==> src/rtl/ram_nxw.sv <==
// ram_nxw: DEPTH x WIDTH RAM with zero/ones sweep controller; optional parity via RAM_NXW_PARITY_EN
module ram_nxw #(
    parameter int WIDTH = 8,
    parameter int DEPTH = 4,
    parameter int AW = $clog2(DEPTH)
) (
    input  logic             clk,
    input  logic             clear,
    input  logic             we,
    input  logic             re,
    input  logic             preset,
    input  logic [AW-1:0]    address,
    input  logic [WIDTH-1:0] din,
`ifdef RAM_NXW_PARITY_EN
    input  logic             perr_inject,
    output logic             perr,
`endif
    output logic [WIDTH-1:0] dout,
    output logic             valid,
    output logic             busy
);
`ifdef RAM_NXW_PARITY_EN
    localparam int SW = WIDTH + 1;
`else
    localparam int SW = WIDTH;
`endif
    localparam logic [WIDTH-1:0] all_ones = '1;
    typedef enum logic [1:0] {INIT, IDLE, FILL} state_t;
    state_t state, state_n;
    logic [AW-1:0] ptr, ptr_n, wr_addr;
    logic [SW-1:0] mem [DEPTH];
    logic [SW-1:0] din_word, ones_word, wr_word;
    logic sweep, wr_en, rd_en;
`ifdef RAM_NXW_PARITY_EN
    assign din_word  = {^din ^ perr_inject, din};
    assign ones_word = {^all_ones, all_ones};
`else
    assign din_word  = din;
    assign ones_word = all_ones;
`endif
    always_comb begin
        sweep   = state != IDLE;
        state_n = sweep ? (ptr == AW'(DEPTH - 1) ? IDLE : state) : (preset ? FILL : IDLE);
        ptr_n   = sweep ? ptr + 1'b1 : ptr;
        wr_en   = clear & (sweep | (we & ~preset));
        wr_addr = sweep ? ptr : address;
        wr_word = state == INIT ? '0 : state == FILL ? ones_word : din_word;
        rd_en   = ~sweep & re & ~preset;
    end
    always_ff @(posedge clk) begin
        if (!clear) begin
            state <= INIT;
            ptr   <= '0;
            busy  <= 1'b1;
            dout  <= '0;
            valid <= 1'b0;
`ifdef RAM_NXW_PARITY_EN
            perr  <= 1'b0;
`endif
        end else begin
            state <= state_n;
            ptr   <= ptr_n;
            busy  <= state_n != IDLE;
            valid <= rd_en;
            if (rd_en) dout <= mem[address][WIDTH-1:0];
`ifdef RAM_NXW_PARITY_EN
            perr  <= rd_en & (^mem[address]);
`endif
        end
    end
    always_ff @(posedge clk) begin
        if (wr_en) mem[wr_addr] <= wr_word;
    end
endmodule
==> config.mk <==
export PLATFORM = asap7
export DESIGN_NAME = ram_nxw
export DESIGN_NICKNAME = d
export VERILOG_FILES = /design/src/rtl/ram_nxw.sv
export SDC_FILE = /design/constraint.sdc
export NUM_CORES = 1
export LEC_CHECK = 0
export CAP_MARGIN = 10
export CORE_MARGIN = 0.75
export CORE_UTILIZATION = 45
export CORNER = WC
export CTS_CLUSTER_SIZE = 40
export DETAILED_ROUTE_END_ITERATION = 7
export DONT_BUFFER_PORTS = 1
export PLACE_DENSITY = 0.69
export SETUP_SLACK_MARGIN = 10.0
export SLEW_MARGIN = 20
export SYNTH_ARGS = -nofsm -noshare
export SYNTH_HDL_FRONTEND = slang
export SYNTH_SLANG_ARGS = --single-unit
==> constraint.sdc <==
# times in ps, capacitances in fF
create_clock -name clk -period 530 [get_ports clk]
set_clock_uncertainty 15 [all_clocks]
set_input_delay 79.5 -clock clk [delete_from_list [all_inputs] [get_ports clk]]
set_output_delay 79.5 -clock clk [all_outputs]
set_load 3 [all_outputs]
Word level (Yosys, flattened, before mapping) --
Memories as Yosys holds them, arrays and structs flattened. A register that Yosys moved wholly into a read port is not among the register bits. Cells that the tools add are included.
Operators by class: add/subtract/negate cells 1, eq/ne operators 4, muxes and demuxes 8, bitwise logic cells 7, reductions and logical operators 2
Operator list (number):
- two-way mux 8 bit | 2
- two-way mux 2 bit | 4
- AND 1 bit | 4
- == test 2 bit (second input constant) | 2
- != test 2 x 1 -> 1 bit (second input constant) | 2
- adder 2 x 1 -> 2 bit (second input constant) | 1
- logical NOT 2 bit | 1
- two-way mux 1 bit | 2
- inverter 1 bit | 2
- logical NOT 1 bit | 1
- bitwise OR 1 bit | 1
Storage, ports and cells: register bits after elaboration 6, bits in writable memories 32, input bits 15, output and inout port bits 10, word-level logic and storage cells 27, memories 1
Memory list:
- mem | words 4, bits a word 8, rd ports 1, clocked after Yosys merged registers in 1, wr ports 1, line 31 | logic [SW-1:0] mem [DEPTH];

Longest topological paths before layout --
Gate-level depths: netlist of run 1.
depth after elaboration 6, depth in mapped cells 8, mapped depth without buffers 5

Worst setup path after synthesis of run 1 --
No wires, ideal clock.
path type flip-flop to flip-flop, start register state[1], end memory mem[3][0] in the netlist's numbering, setup time 29.9 ps, data arrival time 361.0 ps, data required time 485.1 ps, path slack 124.0 ps, stages on the path, launching flop included 8, buffers on the path 2, clock period less this slack 406.0 ps, cell sequence DFFHQNx1 -> INVx1 -> OA21x2 -> OR4x1 -> BUFx6f -> BUFx12f -> OA21x2 -> AOI21x1
Between the ends: longest elaborated chain between the ends 5, elaborated cells between the ends (all ways) 10, those cells by class 2 x eq/ne; 5 x mux; 2 x bitwise; 1 x reduce/logical
Ends and longest elaborated chain:
- start: declaration | line 29 | state_t state, state_n;
- start signal: assignment | line 61 | state <= state_n;
- != test 2 x 1 -> 1 bit | line 42 | sweep = state != IDLE;
- bitwise OR 1 bit | line 45 | wr_en = clear & (sweep | (we & ~preset));
- AND 1 bit | line 45
- two-way mux 1 bit | line 72 | if (wr_en) mem[wr_addr] <= wr_word;
- two-way mux 1 bit (implied by the code) | line 72
- end: declaration | line 31
Parallel ways exist; a longest one is shown, timed or not.

Worst setup path in the final report of run 1 --
start register state[0], end memory mem[2][6] in the netlist's numbering
Same word-level chain as after synthesis.

==> results of run 1 <==
-- cells by family after synthesis --
kind of cell | Yosys count
AO/OA/AOI/OAI | 89
XOR/XNOR | 2
buffers and inverters | 67
flip-flops | 46
AND/OR/NAND/NOR | 56
-- synth_stat cells (2+ instances only) --
master    count
DFFHQNx1     46
INVx1        42
AOI21x1      35
OA211x2      27
OA21x2       25
NAND2x1      20
AND3x1       17
BUFx2        17
OR3x1         9
BUFx3         5
AND2x2        3
NOR2x1        2
NOR2x2        2
OR4x1         2
-- metal layers --
layer  share of wire  vias to the layer above
M7                 0                        -
M2              0.46                     1117
M6                 0                        0
M4             0.092                       19
M5             0.033                        0
M1                 -                      837
M3              0.41                      105
-- registers in the layout, indices dropped and copies added (netlist names) --
register,flops
dout,8
valid,1
ptr,2
state,2
mem,32
busy,1
-- worst paths after layout --
kind,from,end,cells after the start
setup / recovery,state[0]$_SDFF_PN0_,mem[2][6]$_DFFE_PP_,6
hold / removal,preset,state[1]$_SDFF_PN0_,3
setup reg to reg,state[0]$_SDFF_PN0_,mem[2][6]$_DFFE_PP_,6
hold reg to reg,mem[0][4]$_DFFE_PP_,mem[0][4]$_DFFE_PP_,1
-- through the flow --
step | cells | total power (W)
2_1_floorplan | 260 | 0.000257
3_3_place_gp | 302 | 0.000261
3_5_place_dp | 302 | 0.000263
4_1_cts | 311 | 0.000302
5_1_grt | 312 | 0.000313
6_report | 312 | 0.000301
-- area by class of cell --
type | instances | area share
tap | 62 | 0.0535
multi-input combinational | 147 | 0.458
sequential | 46 | 0.397
clock buffer | 8 | 0.0224
inverter | 43 | 0.0565
timing repair buffer | 6 | 0.0129
-- critical path: cells and delay by family, from the launching register on --
kind | cells | cell delay (ps)
buffers and inverters | 2 | 130
and+or+nand+nor | 1 | 57
DFF | 1 | 102
AOI/OAI and AO/OA | 3 | 126
-- timing repair --
action                    in CTS  in global routing
hold buffers                   1                  1
gates resized for setup        0                  0
hold endpoints to repair       8                  5
-- power by group through the flow --
stage | sequential, W | clock (W) | combinational (W)
final | 0.000162 | 0.0000424 | 0.0000973
after floorplan | 0.000163 | 0 | 0.0000947
after global routing | 0.000164 | 0.0000455 | 0.000103
after global placement | 0.000166 | 0 | 0.0000952
after CTS | 0.000162 | 0.0000431 | 0.0000972
after detailed placement | 0.000166 | 0 | 0.0000966
==> flow_summary.yaml, run 1 <==
status:
  outcome: "finished clean"
timing:
  tightest_slew_ps: 146
  period_share: 0.864
  timing.slew.headroom: 0.544
  setup_viol: 0
  finalSetupTns_ps: 0
  rsz0062_at_grt: "false"
  period_minus_slack_ps: 458
  setup_slack_ps: 72.3
  finalHoldViolCount: 0
  max_freq_mhz: 2180
  finalHoldWorstSlack_ps: 7.32
  drv_slew: 0
clock_network:
  cts.path.max_buffers: 2
  cts_num_sinks: 46
  cts_setup_buffers: 0
  cts_inserted_buffers: 5
  cts_tree: "built"
  clk_pin_slew_ps: 64
  cts_max_level: 2
  clock_latency_ps: 83
  root_buffer: "BUFx2"
power:
  p_leak_nw: 364
  pwr-share-clk: 0.141
  power_frac_comb: 0.323
  switchingPower_w: 0.0000930
  pwr_density_cell_nw_per_um2: 8920
  seqPwrFrac: 0.537
  p_int_w: 0.000208
  p_sw_frac: 0.309
  ir_drop_mv: 2.07
cells_and_area:
  fillers: 378
  seqCellArea_um2: 13.4
  fin_nets: 264
  layout_commonest_cell: "DFFHQNx1"
  final_cell_mix: "DFFHQNx1, INVx1, AOI21x1"
  fin_area_um2: 33.8
  area_growth_pct: 2.79
  final_util: 0.473
  layout-drive-gt1-share: 0.304
  multi_input_area_um2: 15.5
  n_antenna_cell: 0
die:
  start_util: 0.460
  dieArea_um2: 101
  fp.dieW_um: 10.0
  core_area_um2: 71.4
  die_h_um: 10.0
  io_pins: 25
  rows: 31
synth:
  synth_area_leader_cell: "DFFHQNx1"
  ys_async_sr_fraction: 0
  synth_comb_area_leader: "compound AO/OA/AOI/OAI gates"
  ys_seq_area_frac: 0.408
  synth-adder-area-share: 0
  synth_nets: 275
  syn_inst: 260
  ys.flop_type: "DFFHQNx1"
  synth_compound_area_frac: 0.307
  yosys.area_share.simple: 0.153
  synth_xor_area_frac: 0.00976
  yosysUniqueCellTypes: 22
  synth.top_cell.area_share: 0.408
  yosysWarnings: 1
  avgSynthCellArea_um2: 0.126
  syn_area_um2: 32.9
  ys_top_cells_by_area: "DFFHQNx1, AOI21x1, OA211x2, OA21x2, INVx1"
  ys_seq_elements: 46
grt:
  grt_pass1_vias: 1828
  top_usage_layer: "M2"
  grt_max_degree: 34
  gr-total-overflow: 0
  grtUsagem4: 0.0225
  grt_util_m3: 0.112
  m2_usage: 0.184
  grtUsageTotal: 0.0698
  grt_pass1_wl_um: 880
placement:
  dp_worst_setup_slack_ps: 86.0
  place.gp.congestion: 0.529
  dp_hpwl_um: 410
  dpl_cell_area_um2: 32.9
  port_buffers: 0
critical_path:
  cpPeakStageDelay_ps: 102
  crit_type: "reg2reg"
  endpoint_kind: "flop"
  critical_path.cell_chain: "BUFx2 > OA21x2 > OR4x1 > BUFx2 > OA21x2 > AOI21x1"
  worstSetupStartpointType: "flop"
  cp_slowest_cell: "DFFHQNx1"
  path_max_fanout: 18
  worstPathRequired_ps: 574
  crit_arrival_ps: 502
  reg2reg_slack_ps: 72
run:
  drv_cap: 0
routing:
  route.m4.wl_um: 50
  wl_um: 541
  wl_m2_um: 250
  wl_per_cell_um: 1.73
  dr_wl_m3_um: 222
  via_per_inst: 6.66
  vias: 2078
  post-route-drc-count: 0
  final_antenna_net_count: 0
  dr.pass1.iters: 2
  drt-initial-drc-count: 49
min_path:
  hold_class: "in2reg"
Power figures use the tool's default switching activity.
==> inputs of run 2 (changes only) <==
Settings changed: CORE_UTILIZATION 45 to 60, PLACE_DENSITY 0.69 to 0.85.
==> run 2 against run 1 <==
Sequential share of layout area up 0.21 points. Fmax decreased by 6.4%. Largest power group unchanged. Cell area is 0.52% lower. Worst hold slack worse by 2.4 ps. Non-clock buffer count fell by 3. Total power increased by 3.7%. Register-to-register slack got worse by 31 ps. Critical path depth decreased by 1. Wire length down 6.8%. Via count down 2.1%. Final cell count fell by 3.5%. Flip-flop and latch count unchanged.
==> flow_summary.yaml, run 2 (synthesis results as in run 1) <==
status:
  outcome: "finished clean"
timing:
  max_freq_mhz: 2050
  setup_slack_ps: 41.2
  finalHoldViolCount: 0
  rsz0062_at_grt: "false"
  setup_viol: 0
  tightest_slew_ps: 222
  finalSetupTns_ps: 0
  period_share: 0.922
  timing.slew.headroom: 0.306
  drv_slew: 0
  period_minus_slack_ps: 489
  finalHoldWorstSlack_ps: 4.92
routing:
  wl_per_cell_um: 1.67
  wl_um: 504
  final_antenna_net_count: 0
  post-route-drc-count: 0
  dr.pass1.iters: 4
  drt-initial-drc-count: 37
  vias: 2034
  via_per_inst: 6.76
clock_network:
  cts_tree: "built"
  root_buffer: "BUFx2"
  clk_pin_slew_ps: 67
  cts.path.max_buffers: 2
  cts_num_sinks: 46
  cts_max_level: 2
  clock_latency_ps: 86
  cts_resized: 0
  cts_inserted_buffers: 5
  cts_setup_buffers: 0
  holdBufCountCts: 1
power:
  ir_drop_mv: 2.99
  pwr_density_cell_nw_per_um2: 9300
  p_leak_nw: 368
cells_and_area:
  n_antenna_cell: 0
  layout_commonest_cell: "DFFHQNx1"
  fillers: 266
  final_cell_mix: "DFFHQNx1, INVx1, AOI21x1"
  fin_nets: 261
  reg_top3: "mem: 32 flops, dout: 8 flops"
  instances_no_fill: 301
  final_util: 0.628
  layout-drive-gt1-share: 0.296
  area_growth_pct: 2.26
  regMostFlops: "mem"
  largest_register_ffs: 32
critical_path:
  cp_slowest_cell: "DFFHQNx1"
  worstSetupStartpointType: "flop"
  critical_path.cell_chain: "INVx1 > OA21x2 > OR4x1 > NOR2x2 > AOI21x1"
  ff2ff_path_depth: 5
  cpPeakStageDelay_ps: 118
  endpoint_kind: "flop"
  reg2reg_slack_ps: 41
  path_max_fanout: 18
  worstPathRequired_ps: 577
  timing.rr.end: "mem[3][6]$_DFFE_PP_"
  crit_type: "reg2reg"
  r2r-start: "state[1]$_SDFF_PN0_"
  crit_arrival_ps: 536
min_path:
  hold_depth: 3
  hold_class: "in2reg"
  hp-start: "din[7]"
  min_to: "mem[3][7]$_DFFE_PP_"
grt:
  gr-total-overflow: 0
  grt_pass1_wl_um: 844
  grtUsageTotal: 0.0837
  grt_max_degree: 34
  grt_pass1_vias: 1842
placement:
  dp_hpwl_um: 390
  place_inst: 292
  dp_worst_setup_slack_ps: 58.1
  place.gp.congestion: 0.498
  port_buffers: 0
die:
  io_pins: 25
  core_area_um2: 53.5
  rows: 27
  start_util: 0.614
  die_h_um: 8.90
  fp.dieW_um: 8.90
  dieArea_um2: 79.2
run:
  drv_cap: 0
## run 2: per-stage QoR
stage | power (W) | cell area (um2)
after detailed placement | 0.000262 | 32.5
after global routing | 0.000323 | 33.6
after global placement | 0.000260 | 32.5
after CTS | 0.000313 | 33.6
final | 0.000313 | 33.6
after floorplan | 0.000257 | 32.9
## run 2: how the worst max path moves through the flow
stage / start / to / slack, ps / cells after the start
finish: state[1]$_SDFF_PN0_ / mem[3][6]$_DFFE_PP_ / 41 / 5
global route: state[1]$_SDFF_PN0_ / mem[3][6]$_DFFE_PP_ / 16 / 5
CTS: state[1]$_SDFF_PN0_ / mem[3][6]$_DFFE_PP_ / 44 / 5
detailed placement: state[1]$_SDFF_PN0_ / mem[3][6]$_DFFE_PP_ / 58 / 5
global placement: state[1]$_SDFF_PN0_ / mem[3][4]$_DFFE_PP_ / 69 / 5
floorplan: state[1]$_SDFF_PN0_ / mem[3][0]$_DFFE_PP_ / 124 / 7
## run 2: cell type report
cell class	instances	area, um2	area share
Multi-Input combinational cell	147	15.5	0.460
Sequential cell	46	13.4	0.399
Timing Repair Buffer	3	0.219	0.00650
Tap cell	54	1.57	0.0468
Inverter	43	1.91	0.0568
Clock inverter	1	0.117	0.00347
Clock buffer	7	0.919	0.0273
## run 2: power breakdown
part | switching [W] | total (W) | internal (W)
sequential | 0.0000238 | 0.000163 | 0.000139
combinational | 0.0000450 | 0.0000960 | 0.0000508
clock | 0.0000273 | 0.0000536 | 0.0000263
total | 0.0000961 | 0.000313 | 0.000216
## run 2: critical path: cells and delay by family, from the launching register on
kind	cells	cell delay [ps]
buffers and inverters	1	52
DFF	1	118
AOI/OAI and AO/OA	2	76
and+or+nand+nor	2	201
## run 2: metal layers
layer	track usage	wire, um
M5	0.0189	11
M6	0	0
M7	0	0
M3	0.145	220
M4	0.0312	63
M2	0.215	209
==> inputs of run 3 (changes only) <==
Settings changed: CORE_UTILIZATION 60 to 58, PLACE_DENSITY 0.85 to 0.83.
==> run 3 against run 2 <==
Cell area is essentially flat. Setup slack gained 35 ps. Global-route usage shrank 0.50 points. Combinational power grew 0.5%. Flip-flop and latch count is the same. Largest cell class unchanged. Clock-buffer cell count is the same. Register-to-register slack gained 35 ps.
==> flow_summary.yaml, run 3 (synthesis results as in run 1) <==
clock_network:
  cts_max_level: 2
  cts_tree: "built"
  clk_pin_slew_ps: 60
  clock_latency_ps: 82
  cts_resized: 0
  cts_num_sinks: 46
  root_buffer: "BUFx2"
  cts_inserted_buffers: 5
  cts.path.max_buffers: 2
timing:
  drv_slew: 0
  tightest_slew_ps: 163
  setup_viol: 0
  rsz0062_at_grt: "false"
  timing.slew.headroom: 0.490
  finalHoldViolCount: 0
  max_freq_mhz: 2200
  period_minus_slack_ps: 454
  period_share: 0.857
  finalHoldWorstSlack_ps: 4.62
  finalSetupTns_ps: 0
min_path:
  hold_class: "in2reg"
power:
  p_leak_nw: 366
  pwr_density_cell_nw_per_um2: 9010
  ir_drop_mv: 2.26
grt:
  grt_pass1_vias: 1818
  grt_max_degree: 34
  gr-total-overflow: 0
  grtUsageTotal: 0.0787
  grt_pass1_wl_um: 808
cells_and_area:
  final_cell_mix: "DFFHQNx1, INVx1, AOI21x1"
  seqCellArea_um2: 13.4
  n_antenna_cell: 0
  reg_top3: "mem: 32 flops, dout: 8 flops"
  multi_input_area_um2: 15.5
  layout-drive-gt1-share: 0.304
  instances_no_fill: 304
  fillers: 314
  area_growth_pct: 2.35
  regMostFlops: "mem"
  fin_nets: 265
  layout_commonest_cell: "DFFHQNx1"
  largest_register_ffs: 32
die:
  dieArea_um2: 81.5
  rows: 27
  die_h_um: 9.03
  io_pins: 25
  fp.dieW_um: 9.03
  core_area_um2: 54.7
  start_util: 0.601
critical_path:
  crit_buf_inv: 2
  endpoint_kind: "flop"
  cp_common_cell: "OA21x2"
  cpPeakStageDelay_ps: 114
  worstPathRequired_ps: 574
  cp_slowest_cell: "DFFHQNx1"
  worstSetupStartpointType: "flop"
  path_delay_family: "compound AO/OA/AOI/OAI gates"
  crit_arrival_ps: 498
  critical_path.cell_chain: "INVx1 > OA21x2 > OR4x1 > BUFx2 > OA21x2 > AOI21x1"
  path_max_fanout: 18
  crit_type: "reg2reg"
routing:
  vias: 2050
  dr.pass1.iters: 3
  wl_per_cell_um: 1.62
  post-route-drc-count: 0
  wl_um: 492
  drt-initial-drc-count: 56
  final_antenna_net_count: 0
  via_per_inst: 6.74
placement:
  port_buffers: 0
  dp_hpwl_um: 380
  place.gp.congestion: 0.514
  place_inst: 294
run:
  drv_cap: 0
status:
  outcome: "finished clean"
-- run 3: timing repair --
item	in CTS	in global routing
setup buffers	0	0
hold endpoints to repair	4	3
hold buffers	1	2
-- run 3: cell type report --
type	count	area share
Clock buffer	7	0.0230
Inverter	43	0.0568
Multi-Input combinational cell	147	0.460
Sequential cell	46	0.399
Tap cell	54	0.0468
Timing Repair Buffer	7	0.0152
-- run 3: routing by layer --
| metal | GRT usage | routed length, um | vias up |
|---|---|---|---|
| M7 | 0 | 0 | - |
| M6 | 0 | 0 | 0 |
| M5 | 0.0186 | 11 | 0 |
| M4 | 0.0245 | 37 | 11 |
| M3 | 0.139 | 220 | 103 |
| M2 | 0.204 | 222 | 1098 |
| M1 | - | - | 838 |
-- run 3: through the flow --
| stage | util | instance area [um2] | power, W | setup slack [ps] |
|---|---|---|---|---|
| floorplan | - | 32.9 | 0.000257 | 124 |
| global placement | 0.597 | 32.7 | 0.000260 | 94.9 |
| detailed placement | 0.597 | 32.7 | 0.000263 | 92.4 |
| CTS | 0.612 | 33.5 | 0.000303 | 82.2 |
| global route | 0.615 | 33.7 | 0.000314 | 64.5 |
| finish | 0.615 | 33.7 | 0.000303 | 75.8 |
-- run 3: path summary, 6_finish.rpt --
kind	from	endpoint	slack (ps)	cells after the start
setup reg to reg	state[1]$_SDFF_PN0_	mem[3][7]$_DFFE_PP_	76	6
hold reg to reg	mem[0][7]$_DFFE_PP_	mem[0][7]$_DFFE_PP_	62	1
hold / removal	clear	busy$_SDFF_PN1_	5	2
setup / recovery	state[1]$_SDFF_PN0_	mem[3][7]$_DFFE_PP_	76	6
-- run 3: where the power goes --
| group | internal [W] | total [W] | switching (W) |
|---|---|---|---|
| Combinational | 0.0000514 | 0.0000965 | 0.0000449 |
| Sequential | 0.000139 | 0.000163 | 0.0000240 |
| Clock | 0.0000200 | 0.0000436 | 0.0000236 |
| Total | 0.000210 | 0.000303 | 0.0000925 |
